File: config.mk
export PLATFORM = ihp-sg13g2
export DESIGN_NAME = alu_exec
export DESIGN_NICKNAME = d
export VERILOG_FILES = /design/src/rtl/alu_exec.sv
export SDC_FILE = /design/constraint.sdc
export NUM_CORES = 1
export LEC_CHECK = 0
export BUFFER_PORTS_ARGS = -buffer_cell sg13g2_buf_2
export CAP_MARGIN = 40
export CELL_PAD_IN_SITES_DETAIL_PLACEMENT = 0
export CELL_PAD_IN_SITES_GLOBAL_PLACEMENT = 1
export CORE_ASPECT_RATIO = 0.5
export CORE_MARGIN = 20
export CORE_UTILIZATION = 48
export CTS_BUF_LIST = sg13g2_buf_4 sg13g2_buf_8
export CTS_CLUSTER_SIZE = 8
export DETAILED_ROUTE_END_ITERATION = 16
export PLACE_DENSITY_LB_ADDON = 0.1
export SLEW_MARGIN = 5
export SYNTH_ARGS = -nofsm -noshare
export SYNTH_HDL_FRONTEND = slang
export SYNTH_SLANG_ARGS = --single-unit
File: constraint.sdc
create_clock -name clk -period 2.7 [get_ports clk]
set_input_delay 0.54 -clock clk [delete_from_list [all_inputs] [get_ports clk]]
set_output_delay 0.54 -clock clk [all_outputs]
set_load 0.02 [all_outputs]
File: src/rtl/alu_exec.sv
// alu_exec: single-cycle integer execution unit. Computes arithmetic, compare,
// branch-outcome and JALR-target results and broadcasts them, registered, one
// cycle after issue. Pending results are squashed on a mispredict flush.
module alu_exec #(
  parameter int XLEN = 32,
  parameter int ROBW = 4,
  parameter int OPW  = 6
) (
  input  logic            clk,
  input  logic            rst,
  input  logic            rdy,
  input  logic            jp_wrong,
  input  logic            ari_ins_flag,
  input  logic [OPW-1:0]  ari_insty,
  input  logic [XLEN-1:0] ari_val1,
  input  logic [XLEN-1:0] ari_val2,
  input  logic [ROBW-1:0] ari_ROB_idx,
  output logic            val_flag_RS,
  output logic [ROBW-1:0] val_idx_RS,
  output logic [XLEN-1:0] val_RS
);

  // Shared instruction codes (same numbering as the rest of the core).
  localparam logic [OPW-1:0] OP_LUI   = OPW'(1);
  localparam logic [OPW-1:0] OP_JALR  = OPW'(4);
  localparam logic [OPW-1:0] OP_BEQ   = OPW'(5);
  localparam logic [OPW-1:0] OP_BNE   = OPW'(6);
  localparam logic [OPW-1:0] OP_BLT   = OPW'(7);
  localparam logic [OPW-1:0] OP_BGE   = OPW'(8);
  localparam logic [OPW-1:0] OP_BLTU  = OPW'(9);
  localparam logic [OPW-1:0] OP_BGEU  = OPW'(10);
  localparam logic [OPW-1:0] OP_ADDI  = OPW'(19);
  localparam logic [OPW-1:0] OP_SLTI  = OPW'(20);
  localparam logic [OPW-1:0] OP_SLTIU = OPW'(21);
  localparam logic [OPW-1:0] OP_XORI  = OPW'(22);
  localparam logic [OPW-1:0] OP_ORI   = OPW'(23);
  localparam logic [OPW-1:0] OP_ANDI  = OPW'(24);
  localparam logic [OPW-1:0] OP_SLLI  = OPW'(25);
  localparam logic [OPW-1:0] OP_SRLI  = OPW'(26);
  localparam logic [OPW-1:0] OP_SRAI  = OPW'(27);
  localparam logic [OPW-1:0] OP_ADD   = OPW'(28);
  localparam logic [OPW-1:0] OP_SUB   = OPW'(29);
  localparam logic [OPW-1:0] OP_SLL   = OPW'(30);
  localparam logic [OPW-1:0] OP_SLT   = OPW'(31);
  localparam logic [OPW-1:0] OP_SLTU  = OPW'(32);
  localparam logic [OPW-1:0] OP_XOR   = OPW'(33);
  localparam logic [OPW-1:0] OP_SRL   = OPW'(34);
  localparam logic [OPW-1:0] OP_SRA   = OPW'(35);
  localparam logic [OPW-1:0] OP_OR    = OPW'(36);
  localparam logic [OPW-1:0] OP_AND   = OPW'(37);

  logic            flag_q;
  logic [ROBW-1:0] idx_q;
  logic [XLEN-1:0] val_q;
  logic [XLEN-1:0] result_d;
  logic            accept_d;

  logic [XLEN-1:0] a;
  logic [XLEN-1:0] b;
  logic [4:0]      shamt;
  logic            lt_s;
  logic            lt_u;
  logic            eq;
  logic [XLEN-1:0] sum;

  assign a     = ari_val1;
  assign b     = ari_val2;
  assign shamt = ari_val2[4:0];   // upper bits of the shift operand are ignored
  assign lt_s  = $signed(a) < $signed(b);
  assign lt_u  = a < b;
  assign eq    = (a == b);
  assign sum   = a + b;

  // An issue only counts when the unit is ready and no flush is in progress.
  assign accept_d = ari_ins_flag && !jp_wrong;

  // Result mux: compute f(op) for the current issue; unknown codes yield 0.
  always_comb begin
    result_d = '0;
    case (ari_insty)
      OP_ADD, OP_ADDI:   result_d = sum;
      OP_SUB:            result_d = a - b;
      OP_AND, OP_ANDI:   result_d = a & b;
      OP_OR,  OP_ORI:    result_d = a | b;
      OP_XOR, OP_XORI:   result_d = a ^ b;
      OP_SLL, OP_SLLI:   result_d = a << shamt;
      OP_SRL, OP_SRLI:   result_d = a >> shamt;
      OP_SRA, OP_SRAI:   result_d = $unsigned($signed(a) >>> shamt);
      OP_SLT, OP_SLTI:   result_d = {{(XLEN-1){1'b0}}, lt_s};
      OP_SLTU, OP_SLTIU: result_d = {{(XLEN-1){1'b0}}, lt_u};
      OP_LUI:            result_d = b;
      OP_BEQ:            result_d = {{(XLEN-1){1'b0}}, eq};
      OP_BNE:            result_d = {{(XLEN-1){1'b0}}, !eq};
      OP_BLT:            result_d = {{(XLEN-1){1'b0}}, lt_s};
      OP_BGE:            result_d = {{(XLEN-1){1'b0}}, !lt_s};
      OP_BLTU:           result_d = {{(XLEN-1){1'b0}}, lt_u};
      OP_BGEU:           result_d = {{(XLEN-1){1'b0}}, !lt_u};
      // Jump target with bit 0 cleared; the link value comes from the ROB.
      OP_JALR:           result_d = {sum[XLEN-1:1], 1'b0};
      default:           result_d = '0;
    endcase
  end

  // Broadcast register: load on accepted issue, drop valid otherwise, freeze on !rdy.
  always_ff @(posedge clk or negedge rst) begin
    if (!rst) begin
      flag_q <= 1'b0;
      idx_q  <= '0;
      val_q  <= '0;
    end else if (rdy) begin
      if (accept_d) begin
        flag_q <= 1'b1;
        idx_q  <= ari_ROB_idx;
        val_q  <= result_d;
      end else begin
        flag_q <= 1'b0;
      end
    end
  end

  assign val_flag_RS = flag_q;
  assign val_idx_RS  = idx_q;
  assign val_RS      = val_q;

endmodule
Word level (Yosys, flattened, before mapping):

Index checks and enable logic that the tools add are counted.

* bits of input ports: 79
* register bits after elaboration: 37

* reductions and logical operators: 15
* magnitude comparators: 2
* equal/unequal tests: 28
* shift operators: 3
* bitwise gates (word level): 3
* muxes and demuxes: 2
* add/sub/neg operators: 2

Operators by type and width (number)
* $pmux W32 S16: 1
* $eq A6 B5 Y1 const B: 13
* $lt A32 B32 Y1: 2
* $eq A6 B6 Y1 const B: 6
* $add A32 B32 Y32: 1
* $and A32 B32 Y32: 1
* $eq A32 B32 Y1: 1
* $or A32 B32 Y32: 1
* $shl A32 B5 Y32: 1
* $shr A32 B5 Y32: 1
* $sshr A32 B5 Y32: 1
* $sub A32 B32 Y32: 1
* $xor A32 B32 Y32: 1
* $eq A6 B3 Y1 const B: 4
* $eq A6 B4 Y1 const B: 3
* $reduce_or A2 Y1: 7
* $eq A6 B1 Y1 const B: 1
* $reduce_or A3 Y1: 2
* $logic_not A1 Y1: 4
* $reduce_and A2 Y1: 1
* $logic_and A1 B1 Y1: 1
* $mux W1: 1

Longest topological paths before layout:

Gate-level depths: netlist of run 1.

* depth in word-level cells: 3
* gate-level depth with buffers: 16

Worst setup path after synthesis of run 1:

No wires, ideal clock.

* kind: input to register
* from: input port ari_val1[0]
* to: register val_q[0], in the netlist val_RS[0]
* path slack: 399 ps
* stages on the path: 15
* data arrival time: 2174 ps
* cell sequence: buf_4 -> nand2b_1 -> buf_4 -> a221oi_1 -> nor4_2 -> or4_1 -> and4_1 -> buf_2 -> o21ai_1 -> nand4_1 -> nand3_1 -> buf_2 -> mux2_1 -> mux2_1 -> a22oi_1

* longest elaborated chain between the ends: 3

RTL lines
* from (decl): RTL line 15 `input logic [XLEN-1:0] ari_val1,`
* $lt A32 B32 Y1, or another cell as far along: RTL line 69 `assign lt_s = $signed(a) < $signed(b);`
* $logic_not A1 Y1 (on tied branches): RTL line 95, 93, 97
* $pmux W32 S16 (*): RTL line 80 `case (ari_insty)`
* to (signal assigned): RTL line 114 `val_q <= result_d;`
* to (decl): RTL line 54 `logic [XLEN-1:0] val_q;`

Mark *: on every way between the ends. The rest lies on a longest branch, timed or not.
A chain may end at the register's enable or synchronous reset.

Final worst setup path of run 1:

* from: input port ari_val2[0]
* to: register val_q[27], in the netlist val_RS[27]

* longest elaborated chain between the ends: 2

RTL lines
* from (decl): RTL line 16 `input logic [XLEN-1:0] ari_val2,`
* $add A32 B32 Y32, or another cell as far along: RTL line 72 `assign sum = a + b;`
* $pmux W32 S16 (*): RTL line 80

Marked as above.

==> run_results.csv, run 1 <==
group,metric,value,unit
power,p_per_area,135,nW/um2
clocking,clockBufferDepth,2,
cells_and_area,layout_commonest_cell,"buf_1",
die,core_area,38300,um2
die,chipHeight,181,um
worst_setup_path,ff2ff_setup_slack,2140,ps
timing,setup_viol,0,
global_route,grt_pass1_wl,97.4,mm
worst_setup_path,max_stage_delay,250,ps
yosys,yosysSeqAreaShare,0.0952,
placed_design,port_buffers,115,
power,ir_drop,3.09,mV
cells_and_area,drive_above_1_share,0.0842,
yosys,synth_warnings,1,
die,num_rows,36,
clocking,clk_pin_slew,30,ps
placed_design,place_hpwl,56.2,mm
cells_and_area,n_fill_cell,2471,
job,cap_violations,0,
placed_design,pre_cts_slack,-28.2,ps
timing,hold_viol_final,0,
worst_setup_path,critPathMaxFanout,8,
status,run_status,"finished clean",
detailed_routing,drt_pass1_iterations,5,
clocking,clock_tree.root_cell,"buf_8",
cells_and_area,multiInputGateArea,14700,um2
clocking,postCtsSetupBuffers,0,
cells_and_area,final_net_count,2003,
global_route,grt_usage,0.145,
yosys,synth_seq_cells,37,
cells_and_area,final_area,20500,um2
timing,finalCritPeriodShare,0.961,
global_route,antenna_found_initial,0,
detailed_routing,postRouteWirelength,65.9,mm
cells_and_area,regArea,1810,um2
worst_setup_path,worst_setup_path_start_kind,"input port",
clocking,cts_max_level,3,
yosys,ys.flop_type,"dfrbpq_1",
clocking,cts_tree,"built",
timing,tightestPinTransition,501,ps
global_route,grt_max_degree,9,
global_route,grt_overflow,0,
timing,drv_fanout,0,
yosys,syn_area,19000,um2
detailed_routing,num_vias,13700,
yosys,avgSynthCellArea,10.9,um2
placed_design,place_area,20200,um2
worst_setup_path,path_class,"in2reg",
detailed_routing,first_iter_violations,1176,
die,fp.dieW,322,um
min_path,worstHoldPathType,"reg2reg",
cells_and_area,syn_to_final_growth,7.45,%
worst_setup_path,crit_path_cell_trace,"buf_2 -> buf_2 -> buf_8 -> buf_2 -> buf_1 -> mux2_1 -> mux2_1 -> and2_1 -> o21ai_1 -> nand2_1 -> a22oi_1 -> and3_1 -> a21oi_1 -> nor4_1 -> a22oi_1 -> a21o_1",
detailed_routing,post_drt_wl_per_cell,34.2,um
clocking,cts_made_buffers,9,
clocking,hold_buffers,0,
worst_setup_path,slowest_stage,"nor4_1",
cells_and_area,layout_common_cells,"buf_1 (255), o21ai_1 (190), nor2_1 (166), a21oi_1 (163), nand2_1 (146)",
detailed_routing,drc,0,
global_route,grt_pass1_vias,13400,
timing,setup_ws,105,ps
clocking,clkSinkCount,37,
worst_setup_path,cp.required,2780,ps
yosys,syn_inst,1744,
timing,relSlewSlack,0.800,
detailed_routing,ant_nets,0,
worst_setup_path,cp_common_cell,"buf_2",
worst_setup_path,crit_arrival,2670,ps
die,n_tap_cell,0,
power,power_leakage,1170,nW
yosys,ys_types,36,
placed_design,gp_congestion,0.639,
yosys,syn_nets,1823,
detailed_routing,viasPerCell,7.13,
timing,period_needed,2600,ps
timing,skew,0,ps
clocking,cts.repair.resized,0,
timing,slew_viol_final,0,
timing,rsz0062_at_grt,"no",
die,dieArea,58200,um2
die,initial_utilization,0.498,
clocking,clk_latency,190,ps
worst_setup_path,endpoint_kind,"register",
die,num_io_pins,116,
cells_and_area,antenna_cells,0,
timing,fmax,385,MHz
==> state kept, by name, indices dropped and copies added, names as in the netlist <==
name and cells:
val_idx_RS 4, val_flag_RS 1, val_RS 32
==> final timing paths <==
path,to,depth (start not counted),from
max in group asynchronous,val_RS[20]$_DFFE_PN0P_,3,rst
min,val_flag_RS$_DFFE_PN0P_,2,val_flag_RS$_DFFE_PN0P_
min reg2reg,val_flag_RS$_DFFE_PN0P_,2,val_flag_RS$_DFFE_PN0P_
max,val_RS[27]$_DFFE_PN0P_,16,ari_val2[0]
min in group asynchronous,val_RS[16]$_DFFE_PN0P_,1,rst
max reg2reg,val_RS[27]$_DFFE_PN0P_,3,val_RS[27]$_DFFE_PN0P_
==> metrics by stage <==
stage / hold slack, ps / util / total power, mW / std cells / setup TNS [ps]
global route: 304 / 0.535 / 2.93 / 1925 / 0
CTS: 291 / 0.535 / 2.75 / 1925 / 0
finish: 288 / 0.535 / 2.77 / 1925 / 0
global placement: 277 / 0.529 / 2.28 / 1913 / 0
floorplan: 323 / - / 1.88 / 1744 / 0
detailed placement: 282 / 0.529 / 2.30 / 1913 / -33.7
==> cells in the mapped netlist (all sizes together), types with 44 or more instances <==
cell / number / area (um2)
buf: 231 / 2060
o21ai: 190 / 1720
nor2: 167 / 1220
a21oi: 163 / 1480
nand2: 146 / 1060
mux2: 124 / 2250
inv: 83 / 455
a22oi: 69 / 749
a221oi: 59 / 856
nand3: 59 / 535
nor2b: 57 / 521
nand2b: 51 / 463
nor3: 46 / 432
and2: 44 / 399
==> cells by family after synthesis <==
logic type | share of synthesized area
xor gates and xnor gates | 0.0480
muxes | 0.138
and+or+nand+nor | 0.306
AOI/OAI and AO/OA | 0.280
DFF | 0.0952
buffers and inverters | 0.132
==> worst max-delay path, delay by kind of cell <==
family                 cells  cell delay, ps
AO/OA/AOI/OAI              5             550
AND/OR/NAND/NOR            4             580
multiplexers               2             350
buffers and inverters      5             650
==> area by class of cell <==
cell class,count,share of cell area
clock inverters,3,0.000798
inverters,83,0.0223
flip-flops and latches,37,0.0886
repair buffers,400,0.159
multi-input cells,1393,0.719
clock buffers,9,0.0104
==> per-layer routing <==
| metal | up-vias | global-route usage | routed length, um |
|---|---|---|---|
| Metal1 | 6470 | - | - |
| Metal2 | 6379 | 0.300 | 26300 |
| Metal3 | 821 | 0.267 | 33300 |
| Metal4 | 62 | 0.00732 | 4940 |
| Metal5 | - | 0.00847 | 1350 |
==> power by group <==
| group | total [mW] | internal [mW] | switching, mW |
|---|---|---|---|
| Combinational | 1.44 | 0.576 | 0.867 |
| Sequential | 0.888 | 0.856 | 0.0315 |
| Clock | 0.437 | 0.248 | 0.188 |
| Total | 2.77 | 1.68 | 1.09 |
No activity file was read; power rests on OpenSTA's default activity.
==> run 2: changes to the inputs <==
--- a/config.mk
+++ b/config.mk
@@ -6,12 +6,11 @@
 export NUM_CORES = 1
 export LEC_CHECK = 0
 export BUFFER_PORTS_ARGS = -buffer_cell sg13g2_buf_2
-export CAP_MARGIN = 40
 export CELL_PAD_IN_SITES_DETAIL_PLACEMENT = 0
 export CELL_PAD_IN_SITES_GLOBAL_PLACEMENT = 1
 export CORE_ASPECT_RATIO = 0.5
 export CORE_MARGIN = 20
-export CORE_UTILIZATION = 48
+export CORE_UTILIZATION = 51
 export CTS_BUF_LIST = sg13g2_buf_4 sg13g2_buf_8
 export CTS_CLUSTER_SIZE = 8
 export DETAILED_ROUTE_END_ITERATION = 16
==> constraint.sdc (replaced) <==
create_clock -name clk -period 3.1 [get_ports clk]
set_input_delay 0.62 -clock clk [delete_from_list [all_inputs] [get_ports clk]]
set_output_delay 0.62 -clock clk [all_outputs]
set_load 0.02 [all_outputs]
==> run 2 against run 1 <==
Sequential share of layout area rose by 0.28 points. Flip-flop and latch count did not move. Setup slack improved by 91 ps. Critical path type unchanged. Largest cell class unchanged.
==> run_results.csv, run 2 (synthesis results as in run 1) <==
group,metric,value,unit
worst_setup_path,critPathMaxFanout,6,
clocking,cts_tree,"built",
timing,skew,0,ps
global_route,grt_overflow,0,
die,chipHeight,177,um
worst_setup_path,r2r_end,"val_RS[27]$_DFFE_PN0P_",
min_path,worstHoldPathType,"reg2reg",
cells_and_area,layout_common_cells,"buf_1 (199), o21ai_1 (190), nor2_1 (166), a21oi_1 (163), nand2_1 (146)",
worst_setup_path,path_class,"in2reg",
timing,slew_viol_final,0,
job,cap_violations,0,
detailed_routing,viasPerCell,7.33,
global_route,antenna_found_initial,0,
worst_setup_path,slowest_stage,"nand4_1",
power,ir_drop,5.02,mV
die,dieArea,55300,um2
cells_and_area,antenna_cells,0,
detailed_routing,drc,0,
die,n_tap_cell,0,
cells_and_area,largest_reg_flops,32,
detailed_routing,wl_metal2,25.6,mm
timing,fmax,344,MHz
clocking,clkSinkCount,37,
die,fp.dieW,313,um
placed_design,place_hpwl,55.4,mm
clocking,clk_latency,180,ps
clocking,postCtsSetupBuffers,0,
min_path,hold_start,"val_RS[22]$_DFFE_PN0P_",
global_route,grt_pass1_vias,13100,
worst_setup_path,endpoint_kind,"register",
cells_and_area,syn_to_final_growth,4.19,%
cells_and_area,final_net_count,1928,
clocking,clk_pin_slew,30,ps
die,initial_utilization,0.527,
timing,period_needed,2900,ps
global_route,grt_pass1_wl,96.0,mm
die,num_rows,35,
worst_setup_path,crit_path_cell_trace,"buf_2 -> nor2b_2 -> nor2_1 -> nand4_1 -> nor3_1 -> and4_1 -> o21ai_1 -> nand4_1 -> nand3_1 -> mux2_1 -> mux2_1 -> a22oi_1",
min_path,whs_path_depth,2,
timing,relSlewSlack,0.723,
detailed_routing,num_vias,13600,
detailed_routing,first_iter_violations,1118,
clocking,cts_max_level,3,
global_route,grt_usage,0.152,
cells_and_area,drive_above_1_share,0.0778,
worst_setup_path,worst_setup_path_start_kind,"input port",
clocking,clockBufferDepth,2,
timing,setup_viol,0,
worst_setup_path,cp.required,3150,ps
worst_setup_path,timing.rr.start,"val_RS[27]$_DFFE_PN0P_",
placed_design,gp_congestion,0.653,
detailed_routing,wl_metal3,33.4,mm
cells_and_area,layout_commonest_cell,"buf_1",
cells_and_area,final_area,19800,um2
timing,hold_viol_final,0,
detailed_routing,drt_pass1_iterations,5,
detailed_routing,postRouteWirelength,65.7,mm
timing,holdWs,287,ps
timing,tightestPinTransition,696,ps
worst_setup_path,crit_arrival,2960,ps
clocking,cts_made_buffers,9,
worst_setup_path,ff2ff_setup_slack,2540,ps
detailed_routing,wl_metal4,5.30,mm
die,core_area,36100,um2
worst_setup_path,r2r_cells,3,
power,power_leakage,1090,nW
placed_design,port_buffers,115,
worst_setup_path,max_stage_delay,400,ps
cells_and_area,instances_no_fill,1850,
worst_setup_path,crit_family,"simple AND/OR/NAND/NOR gates",
clocking,clock_tree.root_cell,"buf_8",
status,run_status,"finished clean",
min_path,holdPathEnd,"val_RS[22]$_DFFE_PN0P_",
die,num_io_pins,116,
placed_design,placed_cells,1838,
placed_design,place_area,19600,um2
detailed_routing,ant_nets,0,
power,p_per_area,121,nW/um2
timing,drv_fanout,0,
worst_setup_path,cp.buffers_inverters,1,
detailed_routing,post_drt_wl_per_cell,35.5,um
global_route,grt_max_degree,9,
timing,finalCritPeriodShare,0.937,
timing,rsz0062_at_grt,"no",
==> run 2: changes by cell type in the layout (fill, tap and decap cells not counted) <==
cell    change
buf_1      -56
buf_2      -11
buf_4       -7
buf_8       -1
nor4_1      -1
nor4_2      +1
==> run 2: timing repair <==
item / in CTS / in global routing
setup endpoints to repair: 1 / 0
hold buffers: 0 / 0
gates resized for setup: 1 / 0
==> run 2: worst max path at each step <==
stage                       startpoint                endpoint  slack (ps)  depth (start not counted)
after floorplan            ari_val1[0]   val_RS[0]$_DFFE_PN0P_         720                         15
after global placement    ari_val1[28]   val_RS[0]$_DFFE_PN0P_        -320                         12
final                     ari_val2[13]   val_RS[0]$_DFFE_PN0P_         200                         12
after CTS                 ari_val1[26]   val_RS[0]$_DFFE_PN0P_         190                         13
after detailed placement  ari_val1[28]   val_RS[0]$_DFFE_PN0P_        -290                         12
after global routing       ari_val2[0]  val_RS[25]$_DFFE_PN0P_         110                         13
==> run 2: power by group <==
group	switching (mW)	total, mW	internal [mW]
registers	0.0290	0.774	0.745
clock network	0.176	0.393	0.217
logic	0.750	1.23	0.477
==> run 2: area by class of cell <==
class | instances | area [um2]
flip-flops and latches | 37 | 1810
clock inverters | 3 | 16.3
fillers | 2260 | 16300
repair buffers | 325 | 2620
clock buffers | 9 | 212
inverters | 83 | 455
multi-input cells | 1393 | 14700
==> run 2: worst register-to-register path, stage delays in order, from the launching register on <==
cell and delay, ps:
dfrbpq_1 190, inv_1 50, a21oi_1 70, a21o_1 130
==> run 2: metal layers <==
| metal | track usage | share of wire |
|---|---|---|
| Metal2 | 0.313 | 0.39 |
| Metal5 | 0.00789 | 0.023 |
| Metal4 | 0.00754 | 0.081 |
| Metal3 | 0.282 | 0.51 |
==> run 2: through the flow <==
step,setup TNS (ps),utilization,power (mW),worst slack [ps]
after CTS,0,0.549,2.38,194
after global placement,-324,0.543,1.95,-324
final,0,0.549,2.40,196
after detailed placement,-292,0.543,1.97,-292
after global routing,0,0.549,2.52,115
after floorplan,0,-,1.63,719
